==> src/rtl/prefetch_issue_queue_if.sv <==
// Request bundle between the prefetcher/demand source, the prefetch issue queue and memory.
// master = upstream/memory side, slave = the queue itself.
interface prefetch_issue_queue_if #(
    parameter int DEPTH = 8,
    parameter int AW    = 16,
    parameter int CW    = 8
);
    localparam int QCW = $clog2(DEPTH) + 1;

    logic           pf_valid;
    logic [AW-1:0]  pf_addr;
    logic           demand_valid;
    logic [AW-1:0]  demand_addr;
    logic           demand_ack;
    logic           mem_req_valid;
    logic [AW-1:0]  mem_req_addr;
    logic           mem_req_is_pf;
    logic           mem_req_ready;
    logic [QCW-1:0] q_count;
    logic           full;
    logic           empty;
    logic [CW-1:0]  drop_count;

    modport master (
        output pf_valid, pf_addr, demand_valid, demand_addr, mem_req_ready,
        input  demand_ack, mem_req_valid, mem_req_addr, mem_req_is_pf,
        input  q_count, full, empty, drop_count
    );

    modport slave (
        input  pf_valid, pf_addr, demand_valid, demand_addr, mem_req_ready,
        output demand_ack, mem_req_valid, mem_req_addr, mem_req_is_pf,
        output q_count, full, empty, drop_count
    );
endinterface

==> src/rtl/prefetch_issue_queue.sv <==
// Prefetch issue queue: FIFO of prefetch addresses feeding one registered memory request slot,
// demand requests always win the slot. Define PFQ_DEDUP_EN to drop duplicate prefetch addresses.
module prefetch_issue_queue #(
    parameter int DEPTH = 8,
    parameter int AW    = 16,
    parameter int CW    = 8
) (
    input  logic                 clk,
    input  logic                 rst,
    prefetch_issue_queue_if.slave bus
);
    localparam int PW  = $clog2(DEPTH);
    localparam int QCW = PW + 1;

    logic [AW-1:0]  fifo_q [DEPTH];
    logic [PW-1:0]  wr_ptr_q, wr_ptr_d;
    logic [PW-1:0]  rd_ptr_q, rd_ptr_d;
    logic [QCW-1:0] count_q, count_d;
    logic           slot_valid_q, slot_valid_d;
    logic [AW-1:0]  slot_addr_q, slot_addr_d;
    logic           slot_is_pf_q, slot_is_pf_d;
    logic [CW-1:0]  drop_q, drop_d;

    logic slot_free_s;
    logic take_demand_s;
    logic pop_s;
    logic push_s;
    logic drop_s;
    logic full_drop_s;
    logic dup_s;
    logic empty_s;
    logic full_s;

`ifdef PFQ_DEDUP_EN
    logic [DEPTH-1:0] entry_hit_s;

    // Duplicate detect: occupied entries (head included even when popping), the slot, the pending demand.
    always_comb begin
        entry_hit_s = {DEPTH{1'b0}};
        for (int i = 0; i < DEPTH; i++) begin
            entry_hit_s[i] = ({1'b0, (PW'(i) - rd_ptr_q)} < count_q) && (fifo_q[i] == bus.pf_addr);
        end
        dup_s = (|entry_hit_s)
              || (slot_valid_q && (slot_addr_q == bus.pf_addr))
              || (bus.demand_valid && (bus.demand_addr == bus.pf_addr));
    end
`else
    assign dup_s = 1'b0;
`endif

    // Handshake decisions for this cycle; inputs are ignored while in reset.
    always_comb begin
        empty_s       = (count_q == {QCW{1'b0}});
        full_s        = (count_q == QCW'(DEPTH));
        slot_free_s   = !slot_valid_q || bus.mem_req_ready;
        take_demand_s = !rst && slot_free_s && bus.demand_valid;
        pop_s         = !rst && slot_free_s && !bus.demand_valid && !empty_s;
        full_drop_s   = full_s && !pop_s;
        drop_s        = !rst && bus.pf_valid && (full_drop_s || dup_s);
        push_s        = !rst && bus.pf_valid && !full_drop_s && !dup_s;
    end

    // Next-state for pointers, occupancy, drop counter and output slot.
    always_comb begin
        wr_ptr_d     = wr_ptr_q;
        rd_ptr_d     = rd_ptr_q;
        count_d      = count_q;
        drop_d       = drop_q;
        slot_valid_d = slot_valid_q;
        slot_addr_d  = slot_addr_q;
        slot_is_pf_d = slot_is_pf_q;

        if (push_s) begin
            wr_ptr_d = wr_ptr_q + PW'(1);
        end else begin
            wr_ptr_d = wr_ptr_q;
        end

        if (pop_s) begin
            rd_ptr_d = rd_ptr_q + PW'(1);
        end else begin
            rd_ptr_d = rd_ptr_q;
        end

        case ({push_s, pop_s})
            2'b10:   count_d = count_q + QCW'(1);
            2'b01:   count_d = count_q - QCW'(1);
            default: count_d = count_q;
        endcase

        if (drop_s && (drop_q != {CW{1'b1}})) begin
            drop_d = drop_q + CW'(1);
        end else begin
            drop_d = drop_q;
        end

        if (take_demand_s) begin
            slot_valid_d = 1'b1;
            slot_addr_d  = bus.demand_addr;
            slot_is_pf_d = 1'b0;
        end else if (pop_s) begin
            slot_valid_d = 1'b1;
            slot_addr_d  = fifo_q[rd_ptr_q];
            slot_is_pf_d = 1'b1;
        end else if (slot_free_s) begin
            slot_valid_d = 1'b0;
        end else begin
            slot_valid_d = slot_valid_q;
        end
    end

    // Control state registers with synchronous reset.
    always_ff @(posedge clk) begin
        if (rst) begin
            wr_ptr_q     <= {PW{1'b0}};
            rd_ptr_q     <= {PW{1'b0}};
            count_q      <= {QCW{1'b0}};
            drop_q       <= {CW{1'b0}};
            slot_valid_q <= 1'b0;
            slot_addr_q  <= {AW{1'b0}};
            slot_is_pf_q <= 1'b0;
        end else begin
            wr_ptr_q     <= wr_ptr_d;
            rd_ptr_q     <= rd_ptr_d;
            count_q      <= count_d;
            drop_q       <= drop_d;
            slot_valid_q <= slot_valid_d;
            slot_addr_q  <= slot_addr_d;
            slot_is_pf_q <= slot_is_pf_d;
        end
    end

    // FIFO storage; occupancy tracking makes stale contents harmless, so no reset.
    always_ff @(posedge clk) begin
        if (push_s) begin
            fifo_q[wr_ptr_q] <= bus.pf_addr;
        end
    end

    assign bus.demand_ack    = take_demand_s;
    assign bus.mem_req_valid = slot_valid_q;
    assign bus.mem_req_addr  = slot_addr_q;
    assign bus.mem_req_is_pf = slot_is_pf_q;
    assign bus.q_count       = count_q;
    assign bus.full          = full_s;
    assign bus.empty         = empty_s;
    assign bus.drop_count    = drop_q;
endmodule

==> src/flat_wrapper.sv <==
// flat-port wrapper written by rule: the top's interface ports become plain ports
module prefetch_issue_queue_flat 
#(
    parameter int DEPTH = 8,
    parameter int AW    = 16,
    parameter int CW    = 8
)
  (clk, rst, bus_pf_valid, bus_pf_addr, bus_demand_valid, bus_demand_addr, bus_mem_req_ready, bus_demand_ack, bus_mem_req_valid, bus_mem_req_addr, bus_mem_req_is_pf, bus_q_count, bus_full, bus_empty, bus_drop_count);
  prefetch_issue_queue_if #(.DEPTH(DEPTH), .AW(AW), .CW(CW)) bus_i ();
  input  logic clk;
  input  logic rst;
  input wire logic [$bits(bus_i.pf_valid)-1:0] bus_pf_valid;
  input wire logic [$bits(bus_i.pf_addr)-1:0] bus_pf_addr;
  input wire logic [$bits(bus_i.demand_valid)-1:0] bus_demand_valid;
  input wire logic [$bits(bus_i.demand_addr)-1:0] bus_demand_addr;
  input wire logic [$bits(bus_i.mem_req_ready)-1:0] bus_mem_req_ready;
  output wire logic [$bits(bus_i.demand_ack)-1:0] bus_demand_ack;
  output wire logic [$bits(bus_i.mem_req_valid)-1:0] bus_mem_req_valid;
  output wire logic [$bits(bus_i.mem_req_addr)-1:0] bus_mem_req_addr;
  output wire logic [$bits(bus_i.mem_req_is_pf)-1:0] bus_mem_req_is_pf;
  output wire logic [$bits(bus_i.q_count)-1:0] bus_q_count;
  output wire logic [$bits(bus_i.full)-1:0] bus_full;
  output wire logic [$bits(bus_i.empty)-1:0] bus_empty;
  output wire logic [$bits(bus_i.drop_count)-1:0] bus_drop_count;
  assign bus_i.pf_valid = bus_pf_valid;
  assign bus_i.pf_addr = bus_pf_addr;
  assign bus_i.demand_valid = bus_demand_valid;
  assign bus_i.demand_addr = bus_demand_addr;
  assign bus_i.mem_req_ready = bus_mem_req_ready;
  assign bus_demand_ack = bus_i.demand_ack;
  assign bus_mem_req_valid = bus_i.mem_req_valid;
  assign bus_mem_req_addr = bus_i.mem_req_addr;
  assign bus_mem_req_is_pf = bus_i.mem_req_is_pf;
  assign bus_q_count = bus_i.q_count;
  assign bus_full = bus_i.full;
  assign bus_empty = bus_i.empty;
  assign bus_drop_count = bus_i.drop_count;
  prefetch_issue_queue #(.DEPTH(DEPTH), .AW(AW), .CW(CW)) u_core (.clk(clk), .rst(rst), .bus(bus_i));
endmodule
==> config.mk <==
export PLATFORM = asap7
export DESIGN_NAME = prefetch_issue_queue_flat
export DESIGN_NICKNAME = d
export VERILOG_FILES = /design/src/rtl/prefetch_issue_queue_if.sv /design/src/rtl/prefetch_issue_queue.sv /design/src/flat_wrapper.sv
export SDC_FILE = /design/constraint.sdc
export NUM_CORES = 1
export LEC_CHECK = 0
export BUFFER_PORTS_ARGS = -buffer_cell BUFx2_ASAP7_75t_R
export CORE_MARGIN = 1.5
export CORE_UTILIZATION = 40
export CORNER = TC
export CTS_CLUSTER_SIZE = 25
export DETAILED_ROUTE_END_ITERATION = 6
export PLACE_DENSITY_LB_ADDON = 0.3
export SETUP_SLACK_MARGIN = 20.0
export SLEW_MARGIN = 20
export SYNTH_ARGS = -nofsm -noshare
export SYNTH_HDL_FRONTEND = slang
export SYNTH_SLANG_ARGS = --single-unit
==> constraint.sdc <==
# times in ps, capacitances in fF
create_clock -name clk -period 300 [get_ports clk]
set_input_delay 60 -clock clk [delete_from_list [all_inputs] [get_ports clk]]
set_output_delay 60 -clock clk [all_outputs]
set_load 1 [all_outputs]
==> asap7_excerpts/config.mk <==
# Some lines of asap7/config.mk
# The design's config.mk overrides what is set with ?=.
export DONT_USE_CELLS          = *x1p*_ASAP7* *xp*_ASAP7*
export DONT_USE_CELLS          += SDF* ICG*
export IO_PLACER_H             ?= M4
export IO_PLACER_V             ?= M5
export MIN_ROUTING_LAYER       ?= M2
export MIN_CLK_ROUTING_LAYER   ?= M4
export MAX_ROUTING_LAYER       ?= M7
==> asap7_excerpts/tech.lef <==
# Some lines of asap7/lef/asap7_tech_1x_201209.lef
LAYER M1
  TYPE ROUTING ;
  DIRECTION VERTICAL ;
  PITCH 0.036 ;
  WIDTH 0.018 ;
END M1
LAYER M2
  TYPE ROUTING ;
  DIRECTION HORIZONTAL ;
  WIDTH 0.018 ;
  PITCH 0.045 0.036 ;
END M2
LAYER M3
  TYPE ROUTING ;
  DIRECTION VERTICAL ;
  PITCH 0.036 ;
  WIDTH 0.018 ;
END M3
LAYER M4
  TYPE ROUTING ;
  DIRECTION HORIZONTAL ;
  PITCH 0.048 ;
  WIDTH 0.024 ;
END M4
LAYER M5
  TYPE ROUTING ;
  DIRECTION VERTICAL ;
  PITCH 0.048 ;
  WIDTH 0.024 ;
END M5
LAYER M6
  TYPE ROUTING ;
  DIRECTION HORIZONTAL ;
  PITCH 0.064 ;
  WIDTH 0.032 ;
END M6
LAYER M7
  TYPE ROUTING ;
  DIRECTION VERTICAL ;
  PITCH 0.064 ;
  WIDTH 0.032 ;
  TYPE ROUTING ;
  DIRECTION VERTICAL ;
END M7
# Some lines of asap7/lef/asap7sc7p5t_28_R_1x_220121a.lef
SITE asap7sc7p5t
  CLASS CORE ;
  SIZE 0.054 BY 0.270 ;
END asap7sc7p5t
==> asap7_excerpts/setRC.tcl <==
# Some lines of asap7/setRC.tcl
# Resistance in kohm and capacitance in fF, per um of wire. Final timing uses extracted values instead.
set_layer_rc -layer M2 -resistance 4.62311E-02 -capacitance 1.84542E-01
set_layer_rc -layer M3 -resistance 3.63251E-02 -capacitance 1.53955E-01
set_layer_rc -layer M4 -resistance 2.03083E-02 -capacitance 1.89434E-01
set_layer_rc -layer M5 -resistance 1.93005E-02 -capacitance 1.71593E-01
set_layer_rc -layer M6 -resistance 1.18619E-02 -capacitance 1.76146E-01
set_layer_rc -layer M7 -resistance 1.25311E-02 -capacitance 1.47030E-01
set_wire_rc -signal -resistance 3.23151E-02 -capacitance 1.73323E-01
set_wire_rc -clock -resistance 5.13971E-02 -capacitance 1.44549E-01
==> asap7_excerpts/cells.lib <==
/* Parts of the Liberty data used for synthesis and timing (excerpt, values as in the source). It
   holds, for a selection of cell families, the type with the most total area after synthesis of run
   1. It also covers part of the worst setup path after layout of run 1. Delay tables are given for
   some arcs of that path, cut to the rows and columns near its slews and loads. Where several
   tables fit an arc's edges, the slowest sets its delay; tables that set no delay on this path are
   left out. The other tables are samples, cut to their first index points. Units and nominal
   conditions, the same in each file, are given once. Everything else is left out. */
/* asap7/lib/NLDM/asap7sc7p5t_AO_RVT_TT_nldm_211120.lib.gz */
library (asap7sc7p5t_AO_RVT_TT_nldm_211120) {
  delay_model : table_lookup;
  capacitive_load_unit (1,ff);
  leakage_power_unit : "1pW";
  time_unit : "1ps";
  voltage_unit : "1V";
  input_threshold_pct_fall : 50;
  input_threshold_pct_rise : 50;
  nom_temperature : 25;
  nom_voltage : 0.7;
  output_threshold_pct_fall : 50;
  output_threshold_pct_rise : 50;
  slew_lower_threshold_pct_fall : 10;
  slew_lower_threshold_pct_rise : 10;
  slew_upper_threshold_pct_fall : 90;
  slew_upper_threshold_pct_rise : 90;
  operating_conditions (PVT_0P7V_25C) {
    process : 1;
    temperature : 25;
    voltage : 0.7;
  }
  lu_table_template (delay_template_7x7_x1) {
    variable_1 : input_net_transition;
    variable_2 : total_output_net_capacitance;
  }
  cell (AO21x1_ASAP7_75t_R) {
    area : 0.08748;
    leakage_power () {
      value : 121.333;
    }
    pin (Y) {
      direction : output;
      function : "(A1 * A2) + (B)";
    }
    pin (A1) {
      direction : input;
      capacitance : 0.556025;
      rise_capacitance : 0.556025;
      fall_capacitance : 0.547479;
    }
    pin (A2) {
      direction : input;
      capacitance : 0.57002;
      rise_capacitance : 0.57002;
      fall_capacitance : 0.56961;
    }
    pin (B) {
      direction : input;
      capacitance : 0.570737;
      rise_capacitance : 0.56451;
      fall_capacitance : 0.570737;
    }
  }
  cell (AO21x2_ASAP7_75t_R) {
    area : 0.10206;
    pin (Y) {
      direction : output;
      function : "(A1 * A2) + (B)";
      timing () {
        related_pin : "A1";
        timing_sense : positive_unate;
        timing_type : combinational;
        cell_fall (delay_template_7x7_x1) {
          index_1 ("10, 20, 40");
          index_2 ("5.76, 11.52");
          values ( \
            "34.9186, 45.0047", \
            "38.2093, 48.3022", \
            "44.4161, 54.5548" \
          );
        }
      }
    }
    pin (A1) {
      direction : input;
      capacitance : 0.556339;
      rise_capacitance : 0.556339;
      fall_capacitance : 0.548766;
    }
    pin (A2) {
      direction : input;
      capacitance : 0.5718;
      rise_capacitance : 0.5718;
      fall_capacitance : 0.571398;
    }
    pin (B) {
      direction : input;
      capacitance : 0.572446;
      rise_capacitance : 0.565206;
      fall_capacitance : 0.572446;
    }
  }
}
/* asap7/lib/NLDM/asap7sc7p5t_INVBUF_RVT_TT_nldm_220122.lib.gz */
library (asap7sc7p5t_INVBUF_RVT_TT_nldm_211120) {
  lu_table_template (delay_template_7x7_x1) {
    variable_1 : input_net_transition;
    variable_2 : total_output_net_capacitance;
  }
  cell (BUFx12f_ASAP7_75t_R) {
    area : 0.26244;
    pin (Y) {
      direction : output;
      function : "A";
      timing () {
        related_pin : "A";
        timing_sense : positive_unate;
        timing_type : combinational;
        cell_fall (delay_template_7x7_x1) {
          index_1 ("10, 20");
          index_2 ("5.76, 11.52");
          values ( \
            "18.1214, 20.4883", \
            "21.6225, 23.9807" \
          );
        }
      }
    }
    pin (A) {
      direction : input;
      capacitance : 2.34288;
      rise_capacitance : 2.34288;
      fall_capacitance : 2.34141;
    }
  }
  cell (INVx4_ASAP7_75t_R) {
    area : 0.08748;
    pin (Y) {
      direction : output;
      function : "!A";
      timing () {
        related_pin : "A";
        timing_sense : negative_unate;
        timing_type : combinational;
        cell_fall (delay_template_7x7_x1) {
          index_1 ("10, 20, 40");
          index_2 ("2.88, 5.76");
          values ( \
            "7.3937, 9.92727", \
            "9.68742, 13.0611", \
            "12.6876, 17.405" \
          );
        }
      }
    }
    pin (A) {
      direction : input;
      capacitance : 2.33645;
      rise_capacitance : 2.3361;
      fall_capacitance : 2.33645;
    }
  }
}
/* asap7/lib/NLDM/asap7sc7p5t_OA_RVT_TT_nldm_211120.lib.gz */
library (asap7sc7p5t_OA_RVT_TT_nldm_211120) {
  lu_table_template (delay_template_7x7_x1) {
    variable_1 : input_net_transition;
    variable_2 : total_output_net_capacitance;
  }
  cell (OA21x2_ASAP7_75t_R) {
    area : 0.10206;
    leakage_power () {
      value : 177.822;
    }
    pin (Y) {
      direction : output;
      function : "(A1 * B) + (A2 * B)";
      timing () {
        related_pin : "B";
        timing_sense : positive_unate;
        timing_type : combinational;
        when : "(A1 * !A2)";
        cell_rise (delay_template_7x7_x1) {
          index_1 ("5, 10, 20");
          index_2 ("1.44, 2.88, 5.76");
          values ( \
            "21.7928, 25.4705, 31.8497", \
            "22.9436, 26.6196, 33.0126", \
            "25.2324, 28.9025, 35.2839" \
          );
        }
      }
    }
    pin (A1) {
      direction : input;
      capacitance : 0.554684;
      rise_capacitance : 0.547145;
      fall_capacitance : 0.554684;
    }
    pin (A2) {
      direction : input;
      capacitance : 0.584891;
      rise_capacitance : 0.583924;
      fall_capacitance : 0.584891;
    }
    pin (B) {
      direction : input;
      capacitance : 0.572654;
      rise_capacitance : 0.572654;
      fall_capacitance : 0.565111;
    }
  }
}
/* asap7/lib/NLDM/asap7sc7p5t_SEQ_RVT_TT_nldm_220123.lib */
library (asap7sc7p5t_SEQ_RVT_TT_nldm_220123) {
  lu_table_template (delay_template_7x7) {
    variable_1 : input_net_transition;
    variable_2 : total_output_net_capacitance;
  }
  power_lut_template (passive_power_template_7x1) {
    variable_1 : input_transition_time;
  }
  cell (DFFHQNx1_ASAP7_75t_R) {
    area : 0.2916;
    leakage_power () {
      value : 229.737;
    }
    pin (QN) {
      direction : output;
      function : "IQN";
      timing () {
        related_pin : "CLK";
        timing_sense : non_unate;
        timing_type : rising_edge;
        cell_fall (delay_template_7x7) {
          index_1 ("5, 10, 20");
          index_2 ("1.44, 2.88, 5.76");
          values ( \
            "50.6291, 58.9449, 71.3712", \
            "52.3665, 60.6831, 73.1098", \
            "55.6394, 63.9543, 76.3841" \
          );
        }
      }
    }
    pin (CLK) {
      direction : input;
      capacitance : 0.474736;
      rise_capacitance : 0.474467;
      fall_capacitance : 0.474736;
      internal_power () {
        when : "(!D * !QN)";
        fall_power (passive_power_template_7x1) {
          index_1 ("5, 10");
          values ( \
            "0.573837, 0.570405" \
          );
        }
      }
    }
    pin (D) {
      direction : input;
      capacitance : 0.558822;
      rise_capacitance : 0.558822;
      fall_capacitance : 0.555706;
    }
    ff (IQN,IQNN) {
      clocked_on : "CLK";
      next_state : "!D";
    }
  }
}
/* asap7/lib/NLDM/asap7sc7p5t_SIMPLE_RVT_TT_nldm_211120.lib.gz */
library (asap7sc7p5t_SIMPLE_RVT_TT_nldm_211120) {
  lu_table_template (delay_template_7x7_x1) {
    variable_1 : input_net_transition;
    variable_2 : total_output_net_capacitance;
  }
  cell (AND2x2_ASAP7_75t_R) {
    area : 0.08748;
    leakage_power () {
      value : 149.786;
    }
    pin (Y) {
      direction : output;
      function : "(A * B)";
    }
    pin (A) {
      direction : input;
      capacitance : 0.483326;
      rise_capacitance : 0.483326;
      fall_capacitance : 0.470103;
    }
    pin (B) {
      direction : input;
      capacitance : 0.526322;
      rise_capacitance : 0.526025;
      fall_capacitance : 0.526322;
    }
  }
  cell (AND3x4_ASAP7_75t_R) {
    area : 0.20412;
    pin (Y) {
      direction : output;
      function : "(A * B * C)";
      timing () {
        related_pin : "C";
        timing_sense : positive_unate;
        timing_type : combinational;
        cell_fall (delay_template_7x7_x1) {
          index_1 ("5, 10");
          index_2 ("2.88, 5.76");
          values ( \
            "27.4909, 31.0046", \
            "29.1623, 32.6769" \
          );
        }
      }
    }
    pin (A) {
      direction : input;
      capacitance : 0.994911;
      rise_capacitance : 0.993495;
      fall_capacitance : 0.994911;
    }
    pin (B) {
      direction : input;
      capacitance : 0.952843;
      rise_capacitance : 0.952843;
      fall_capacitance : 0.916372;
    }
    pin (C) {
      direction : input;
      capacitance : 0.984791;
      rise_capacitance : 0.984791;
      fall_capacitance : 0.947261;
    }
  }
  cell (NAND2x1_ASAP7_75t_R) {
    area : 0.08748;
    leakage_power () {
      value : 91.2355;
    }
    pin (Y) {
      direction : output;
      function : "(!A) + (!B)";
    }
    pin (A) {
      direction : input;
      capacitance : 0.990183;
      rise_capacitance : 0.990183;
      fall_capacitance : 0.953971;
    }
    pin (B) {
      direction : input;
      capacitance : 0.990331;
      rise_capacitance : 0.988843;
      fall_capacitance : 0.990331;
    }
  }
  cell (NAND2x2_ASAP7_75t_R) {
    area : 0.1458;
    pin (Y) {
      direction : output;
      function : "(!A) + (!B)";
      timing () {
        related_pin : "B";
        timing_sense : negative_unate;
        timing_type : combinational;
        cell_rise (delay_template_7x7_x1) {
          index_1 ("5, 10, 20");
          index_2 ("2.88, 5.76, 11.52");
          values ( \
            "11.6375, 17.5814, 29.141", \
            "13.3457, 19.2224, 30.8196", \
            "16.9193, 22.8014, 34.3481" \
          );
        }
      }
    }
    pin (A) {
      direction : input;
      capacitance : 1.92205;
      rise_capacitance : 1.92205;
      fall_capacitance : 1.84754;
    }
    pin (B) {
      direction : input;
      capacitance : 2.03952;
      rise_capacitance : 2.03814;
      fall_capacitance : 2.03952;
    }
  }
}
* Use of the excerpt's cells after synthesis of run 1
Cells by type:
- DFFHQNx1 | count 167, area of all instances 48.697 sq um
- OA21x2 | count 146, area of all instances 14.901 sq um
- NAND2x1 | count 136, area of all instances 11.897 sq um
- AND2x2 | count 75, area of all instances 6.561 sq um
- AO21x1 | count 74, area of all instances 6.474 sq um
- AO21x2 | count 7, area of all instances 0.714 sq um
- NAND2x2 | count 1, area of all instances 0.146 sq um
- types not in the excerpt (31) | count 234, area of all instances 23.590 sq um
- total | count 840, area of all instances 112.980 sq um

* Cell delays on the worst setup path of the routed design of run 1
Extracted parasitics: loads include the wires, and delays are computed at the effective capacitance, not at the whole load.
Launch: path kind register -> register, launch clock arrival 86.8 ps
Arcs:
- DFFHQNx1 | timing arc CLK->QN, transitions rise->fall, wire delay to the input 0.0 ps, slew at the input 18.7 ps, output load 1.45 fF, arc delay 55.3 ps, output arrival 142.1 ps
- BUFx3 | timing arc A->Y, transitions fall->fall, wire delay to the input 0.1 ps, slew at the input 25.0 ps, output load 1.73 fF, arc delay 24.0 ps, output arrival 166.2 ps
- AND3x4 | timing arc C->Y, transitions fall->fall, wire delay to the input 0.1 ps, slew at the input 9.1 ps, output load 2.92 fF, arc delay 28.8 ps, output arrival 195.1 ps
- NAND2x2 | timing arc B->Y, transitions fall->rise, wire delay to the input 0.5 ps, slew at the input 12.3 ps, output load 3.15 fF, arc delay 14.6 ps, output arrival 210.1 ps
- INVx4 | timing arc A->Y, transitions rise->fall, wire delay to the input 0.3 ps, slew at the input 21.8 ps, output load 2.40 fF, arc delay 9.3 ps, output arrival 219.7 ps
- BUFx3 | timing arc A->Y, transitions fall->fall, wire delay to the input 0.2 ps, slew at the input 9.7 ps, output load 2.42 fF, arc delay 19.7 ps, output arrival 239.5 ps
- BUFx12f | timing arc A->Y, transitions fall->fall, wire delay to the input 0.2 ps, slew at the input 10.4 ps, output load 8.58 fF, arc delay 18.8 ps, output arrival 258.5 ps
- AO21x2 | timing arc A1->Y, transitions fall->fall, wire delay to the input 1.8 ps, slew at the input 12.4 ps, output load 8.65 fF, arc delay 40.2 ps, output arrival 300.6 ps
- BUFx6f | timing arc A->Y, transitions fall->fall, wire delay to the input 0.6 ps, slew at the input 37.5 ps, output load 10.70 fF, arc delay 30.2 ps, output arrival 331.3 ps
- NAND2x1 | timing arc B->Y, transitions fall->rise, wire delay to the input 4.0 ps, slew at the input 23.5 ps, output load 0.65 fF, arc delay 13.7 ps, output arrival 349.0 ps
- OA21x2 | timing arc B->Y, transitions rise->rise, wire delay to the input 0.0 ps, slew at the input 16.6 ps, output load 0.62 fF, arc delay 22.4 ps, output arrival 371.4 ps
End of the path: data arrival time 371.4 ps, required time 370.4 ps, setup slack -1.0 ps

==> metrics.txt, run 1 <==
status=complete, but fails checks; failing checks=setup timing; Layout area overhead=22.2%; H-tree levels=4; routing usage on M3=13.2%; GRT Overall Usage=7.41%; Relative slew margins=58.7%; fin util=49.9%; CTS tree=built; Inserted Diodes=0; max_cap viols=0; die width=19.8 um; fin crit share=100%; Final Max Slew Viols=0; crit start category=flip-flop; RR Endpoint=u_core.fifo_q[5][5]; Yosys reg bits=167; Top Usage Layer GRT=M2; # nets final=992; worst-skew pair later-pin latency=87 ps; most common cell in the netlist=DFFHQNx1; top cell type's share of synthesized area=43.1%; placed insts=1019; # DRC=0; sequential share of the synthesized area=43.1%; Placed Area=122 um^2; Power Dens Cells=16600 nW/um^2; R2R Setup Slk=-1 ps; R2R depth=10; final non-filler cell total=1087; final instance area=138 um^2; Sequential Power Share=41.8%; Rows=61; critical path required time=370 ps; fmax=3320 MHz; clock skew=7.12 ps; Sw Share=26.0%; leakage=140 nW; Via density=7.26; Reg clk slew, reported paths=19 ps; Worst EP arrival=371 ps; WS Path Type=reg2reg; Int Pwr=1.69 mW; CTS Sinks=167; synthesized cell area=113 um^2; root buffer selected by CTS=BUFx4; Syn Area/Cell=0.135 um^2; gpl congestion=0.540; starting density of the core=40.8%; TNS Setup=-2.16 ps; dpl hpwl=1.57 mm; DIE AREA=392 um^2; core box area=277 um^2; library cells used by synthesis=38; HP Class=in2reg; Tightest Pin Transition=132 ps; Num CTS Buffers=17; worst hold path depth=3; first-pass GRT wire length=3.69 mm; peak supply drop=4.08 mV; DR WL/cell=2.38 um; total global routing overflow=0; worst hold start=bus_demand_addr[14]; ranking of synthesized cells by area=DFFHQNx1 43%, OA21x2 13%, NAND2x1 11%; Synth top cells by count=167 x DFFHQNx1, 146 x OA21x2, 136 x NAND2x1; unrepaired setup endpoints after global routing=true; remaining antenna violation count after routing=0; M4 Resource Use GR=2.57%; M2 usage=18.9%; clock share of power=30.6%; Synth area leader=DFFHQNx1; asr flop ratio synth=0%; endpoints failing setup=3; RR Startpoint=u_core.bus.q_count[2]; DRT Wirelength=2.59 mm; pre-CTS WS=-0.493 ps; Ports=70; crit path time final=301 ps; hold worst-path end=u_core.bus.mem_req_addr[14]; CTS hold repair buffers=0; initial detailed-routing violation count=144; final hold violation count=0; PortBufs=69; largest buffer count on any clock path=2; synth warn=1; Post-Syn Instances=840; crit end category=flip-flop; DRT Pass-1 Iters=4; Gate power share=27.5%; largest net degree at the start of global routing=45; Main synth FF type=DFFHQNx1; layout cell share with drive strength beyond 1=53.8%; Sw Pwr=0.594 mW; setup slack after layout=-0.995 ps; vias in the first global route=6924; Vias=7894; syn_nets=878; critical path fanouts, max=12; die height=19.8 um
[layout by cell type, fill, tap and decap left out, drive strengths merged]
cell type  netlist  final
DFFHQN         167    167
OA33             1      1
AND3             7      7
OA31             1      1
OR4              7      7
AND4             5      5
OR3              6      6
OR5              8      8
AOI21            4      4
AO221           31     31
NOR2            23     23
AO32             1      1
NOR3             2      2
FA               1      1
INV             43     47
NAND2          137    137
NAND3            1      1
OR2              4      4
XNOR2            5      5
OA21           146    146
AO21            81     81
XOR2             1      1
AOI211           1      1
OA211            5      5
BUF             59    180
AO22            17     17
AOI221           1      1
AND2            75     75
[sequential cells by signal, summed over array words and instances, names as in the netlist, named ones only]
name	cells
u_core.rd_ptr_q	3
u_core.bus.mem_req_valid	1
u_core.wr_ptr_q	3
u_core.bus.drop_count	8
u_core.fifo_q	128
u_core.bus.q_count	4
u_core.bus.mem_req_addr	16
u_core.bus.mem_req_is_pf	1
[worst max-delay path, stage by stage (launching register included)]
cell and delay (ps):
DFFHQNx1 55, BUFx3 24, AND3x4 29, NAND2x2 15, INVx4 9, BUFx3 20
BUFx12f 19, AO21x2 40, BUFx6f 30, NAND2x1 14, OA21x2 22
[per-layer routing]
layer  share of wire [%]  up-vias  wire length [um]
M6                     0        0                 0
M1                     -     3095                 -
M5                   1.9        0                48
M4                   9.6       48               249
M3                    46      353              1190
M7                     0        -                 0
M2                    43     4398              1100
[what timing repair did]
| action | in CTS | in global routing |
|---|---|---|
| cloned | 3 | 14 |
| setup endpoints to repair | 26 | 137 |
| setup buffers | 10 | 11 |
| pin swaps | 5 | 18 |
| resized for setup | 19 | 125 |
[metrics by stage]
step | power [mW] | hold slack [ps]
5_1_grt | 2.34 | -0.372
3_3_place_gp | 1.52 | 59.2
6_report | 2.29 | 2.39
3_5_place_dp | 1.52 | 61.1
2_1_floorplan | 1.43 | 56.5
4_1_cts | 2.23 | 0.999
[worst max-delay path by stage]
stage / end / startpoint / cells after the start / slack (ps)
finish: u_core.fifo_q[5][5] / u_core.bus.q_count[2] / 10 / -1
global route: u_core.fifo_q[5][5] / u_core.bus.q_count[2] / 10 / -7
CTS: bus_full / u_core.bus.q_count[0] / 5 / 0.7
detailed placement: u_core.bus.q_count[2] / rst / 9 / -0.5
global placement: u_core.bus.q_count[2] / rst / 9 / 0.2
floorplan: u_core.bus.q_count[2] / u_core.bus.q_count[0] / 9 / -10
[logic make-up after synthesis]
kind of cell	after synthesis	synth area share [%]
AOI/OAI and AO/OA	289	27.2
xor gates and xnor gates	6	0.865
adders and majority gates	1	0.181
buffers and inverters	102	6.56
DFF	167	43.1
and+or+nand+nor	275	22.1
[power groups by stage]
stage	clock [mW]	sequential [mW]	combinational, mW
final	0.701	0.957	0.629
after global placement	0	0.959	0.557
after floorplan	0	0.953	0.477
after global routing	0.723	0.963	0.659
after CTS	0.704	0.937	0.587
after detailed placement	0	0.959	0.559
[final cells by class]
cell class | count | area (um^2)
inverter | 43 | 2.06
sequential | 167 | 48.7
timing repair buffer | 154 | 15.6
multi-input combinational | 571 | 61.6
clock inverter | 4 | 0.408
fill | 1385 | 139
tap | 122 | 3.56
clock buffer | 26 | 6.11
(Power assumes the default switching activity.)
==> run 2: changes to the inputs <==
==> constraint.sdc (replaced) <==
# times in ps, capacitances in fF
create_clock -name clk -period 360 [get_ports clk]
set_input_delay 72 -clock clk [delete_from_list [all_inputs] [get_ports clk]]
set_output_delay 72 -clock clk [all_outputs]
set_load 1 [all_outputs]
==> metrics.txt, run 2 (synthesis results as in run 1) <==
status=completed; largest reg by FF count=u_core.fifo_q; Ports=70; root buffer selected by CTS=BUFx4; Reg clk slew, reported paths=17 ps; Via density=7.20; Power, Total=1.76 mW; critical path required time=288 ps; largest net degree at the start of global routing=65; dpl hpwl=1.50 mm; DRT Wirelength=2.27 mm; fin crit share=91.4%; clock share of power=29.6%; GRT Overall Usage=7.07%; worst-skew pair later-pin latency=86 ps; # DRC=0; starting density of the core=40.8%; Inserted Diodes=0; crit end category=primary output; PortBufs=69; Int Pwr=1.29 mW; Worst EP arrival=257 ps; TNS Setup=0 ps; vias in the first global route=6689; CTS tree=built; die width=19.8 um; Tightest Pin Transition=144 ps; setup slack after layout=31.0 ps; commonest non-fill, non-tap cell in the layout=DFFHQNx1; CTS hold repair buffers=0; Gate power share=26.1%; die height=19.8 um; Layout area overhead=11.2%; Vias=7484; CTS Sinks=167; Relative slew margins=54.8%; M3 routed wirelength=959 um; Rows=61; gpl congestion=0.558; DRT Pass-1 Iters=4; Sequential Power Share=44.4%; critical path fanouts, max=16; max_cap viols=0; Num CTS Buffers=17; Sw Share=26.7%; unrepaired setup endpoints after global routing=false; wire length on M2=1.04 mm; clock skew=5.76 ps; layout cell share with drive strength beyond 1=42.7%; DR WL/cell=2.19 um; peak supply drop=3.84 mV; crit start category=flip-flop; Final Max Slew Viols=0; HP Class=in2reg; total global routing overflow=0; remaining antenna violation count after routing=0; first-pass GRT wire length=3.53 mm; endpoints failing setup=0; core box area=277 um^2; R2R depth=9; worst hold path depth=3; pre-CTS WS=38.0 ps; DIE AREA=392 um^2; final hold violation count=0; Sw Pwr=0.470 mW; H-tree levels=4; Largest register FFs=128; largest buffer count on any clock path=2; # nets final=942; fmax=3040 MHz; M4 WL=213 um; leakage=116 nW; WS Path Type=reg2out; Power Dens Cells=14000 nW/um^2; initial detailed-routing violation count=143; most frequent cells in the layout=165 x DFFHQNx1, 146 x OA21x2, 136 x NAND2x1; crit path time final=329 ps
-- run 2: cell count changes in the layout (fill, tap and decap cells not counted), sizes merged --
cell,before,now
BUF,180,127
INV,47,52
-- run 2: final cells by class --
type / instances / area, um^2
flip-flops and latches: 167 / 48.7
fillers: 1404 / 151
clock inverters: 9 / 0.919
clock buffers: 23 / 4.84
well taps: 122 / 3.56
multi-input cells: 571 / 56.9
inverters: 43 / 1.94
repair buffers: 104 / 8.79
-- run 2: worst max-delay path, stage by stage (launching register included) --
cell and delay, ps:
DFFHQNx1 55, OR2x2 29, AND3x2 37, BUFx6f 25, BUFx2 23
-- run 2: worst paths after layout --
path | from | end | slack (ps)
max reg2reg | u_core.bus.q_count[1] | u_core.bus.q_count[2] | 35
min | bus_demand_addr[14] | u_core.bus.mem_req_addr[14] | 15
max | u_core.bus.mem_req_valid | bus_demand_ack | 31
min reg2reg | u_core.bus.mem_req_is_pf | u_core.bus.mem_req_is_pf | 59
-- run 2: power groups by stage --
stage	logic [mW]	clock network, mW	registers, mW
final	0.459	0.520	0.781
after global routing	0.482	0.541	0.786
after CTS	0.455	0.524	0.783
after detailed placement	0.452	0	0.801
after global placement	0.450	0	0.801
after floorplan	0.397	0	0.794
-- run 2: layer usage --
metal	global-route usage, %	part of all wire, %	up-vias
M2	18.4	46	4096
M6	0	0	0
M4	2.34	9.4	48
M5	1.77	2.5	0
M1	-	-	2998
M3	12.4	42	342
M7	0	0	-
-- run 2: repair_timing --
item                                    CTS  global route
endpoints found under the setup margin    2             2
cloned                                    0             0
setup buffers                             1             5
endpoints found under the hold margin     0             0
gates resized for setup                   1             4
-- run 2: per-stage QoR --
stage / utilization, % / area, um^2 / hold slack, ps / std cells
finish: 45.4 / 126 / 15.0 / 1039
global route: 45.4 / 126 / 10.8 / 1039
detailed placement: 43.1 / 119 / 59.9 / 1001
CTS: 45.2 / 125 / 12.8 / 1034
global placement: 43.1 / 119 / 59.6 / 1001
floorplan: - / 113 / 56.5 / 840
==> run 3: changes to the inputs <==
--- a/config.mk
+++ b/config.mk
@@ -6,6 +6,8 @@
 export NUM_CORES = 1
 export LEC_CHECK = 0
 export BUFFER_PORTS_ARGS = -buffer_cell BUFx2_ASAP7_75t_R
+export CELL_PAD_IN_SITES_DETAIL_PLACEMENT = 0
+export CELL_PAD_IN_SITES_GLOBAL_PLACEMENT = 1
 export CORE_MARGIN = 1.5
 export CORE_UTILIZATION = 40
 export CORNER = TC
==> metrics.txt, run 3 (synthesis results as in run 1) <==
status=completed; worst-path cell chain=BUFx3 > AND3x1 > NAND2x2 > INVx4 > BUFx2; fin crit share=90.6%; commonest non-fill, non-tap cell in the layout=DFFHQNx1; hold_ws=8.95 ps; DR WL/cell=2.31 um; Sw Pwr=0.465 mW; core box area=277 um^2; fmax=3070 MHz; largest reg by FF count=u_core.fifo_q; remaining antenna violation count after routing=0; Power, Total=1.79 mW; Int Pwr=1.33 mW; vias in the first global route=6652; clock skew=6.03 ps; Vias=7506; Inserted Diodes=0; final hold violation count=0; DIE AREA=392 um^2; largest net degree at the start of global routing=47; crit start category=flip-flop; GRT Overall Usage=7.42%; DRT Wirelength=2.38 mm; worst-skew pair later-pin latency=85 ps; max_cap viols=0; endpoints failing setup=0; Ports=70; crit end category=primary output; Relative slew margins=58.9%; TNS Setup=0 ps; starting density of the core=40.8%; HP Class=in2reg; largest buffer count on any clock path=2; Via density=7.27; critical path fanouts, max=6; CTS tree=built; crit path time final=326 ps; critical path's slowest cell=DFFHQNx1; Sw Share=25.9%; first-pass GRT wire length=3.68 mm; Reg clk slew, reported paths=16 ps; Final Max Slew Viols=0; PortBufs=69; Sequential Power Share=43.6%; die height=19.8 um; CTS hold repair buffers=0; Rows=61; pre-CTS WS=26.9 ps; clock share of power=30.6%; dpl hpwl=1.60 mm; Num CTS Buffers=17; root buffer selected by CTS=BUFx4; R2R depth=6; layout cell share with drive strength beyond 1=42.1%; gpl congestion=0.558; Tightest Pin Transition=132 ps; CTS Sinks=167; initial detailed-routing violation count=152; Largest register FFs=128; # nets final=936; total global routing overflow=0; DRT Pass-1 Iters=4; unrepaired setup endpoints after global routing=false; Gate power share=25.8%; setup slack after layout=33.9 ps; # DRC=0; most frequent cells in the layout=166 x DFFHQNx1, 146 x OA21x2, 136 x NAND2x1; worst hold path depth=2; H-tree levels=4; peak supply drop=3.63 mV; Power Dens Cells=14200 nW/um^2; Worst EP arrival=254 ps; die width=19.8 um; WS Path Type=reg2out; CP peak stage delay=55 ps; Filler Cells Inserted=1407; leakage=116 nW; Layout area overhead=11.5%; critical path required time=288 ps
==> run 3: cell types whose count changed in the layout (fill, tap and decap cells not counted), sizes merged <==
cell     before  now
INV          52   46
BUF         127  125
CKINVDC       0    1
==> run 3: area by class of cell <==
class                           count  area [um^2]  area share [%]
Sequential cell                   167         48.7            38.7
Tap cell                          122         3.56            2.82
Inverter                           43         1.97            1.56
Clock buffer                       27         5.72            4.54
Timing Repair Buffer               98         8.38            6.66
Multi-Input combinational cell    571         57.0            45.2
Clock inverter                      4        0.627           0.498
==> run 3: power by group through the flow <==
stage                     clock network (mW)  logic, mW  registers [mW]
after floorplan                            0      0.397           0.794
after global placement                     0      0.463           0.800
after detailed placement                   0      0.462           0.799
after CTS                              0.555      0.465           0.781
after global routing                   0.573      0.487           0.786
final                                  0.548      0.463           0.781
==> run 3: critical path: cells and delay by family, from the launching register on <==
kind	cells	cell delay, ps
simple gates	2	55
buf+inv	3	59
flops	1	55
==> run 3: final timing paths <==
path / end / start / slack [ps]
max: bus_full / u_core.bus.q_count[0] / 34
min: u_core.bus.mem_req_valid / rst / 9
max reg2reg: u_core.bus.mem_req_addr[12] / u_core.bus.q_count[1] / 38
min reg2reg: u_core.bus.mem_req_is_pf / u_core.bus.mem_req_is_pf / 60
==> run 3: stage by stage <==
stage	util, %	instance area, um^2	std cells
6_report	45.5	126	1032
5_1_grt	45.5	126	1032
4_1_cts	45.5	126	1031
3_5_place_dp	43.2	119	1000
3_3_place_gp	43.2	119	1000
2_1_floorplan	-	113	840
==> run 3: repair_timing <==
action / 4_1_cts / 5_1_grt
resized for setup: 2 / 2
gates cloned: 0 / 0
hold endpoints to repair: 0 / 0
setup buffers: 0 / 1
pin swaps: 0 / 0
setup endpoints to repair: 2 / 2
==> run 3: layer usage <==
layer  GRT usage [%]  routed length [um]  up-vias
M7                 0                   0        -
M6                 0                   0        0
M5              1.56                  50        0
M4              2.53                 216       48
M3              12.7                 994      351
M2              19.8                1120     4120
M1                 -                   -     2987
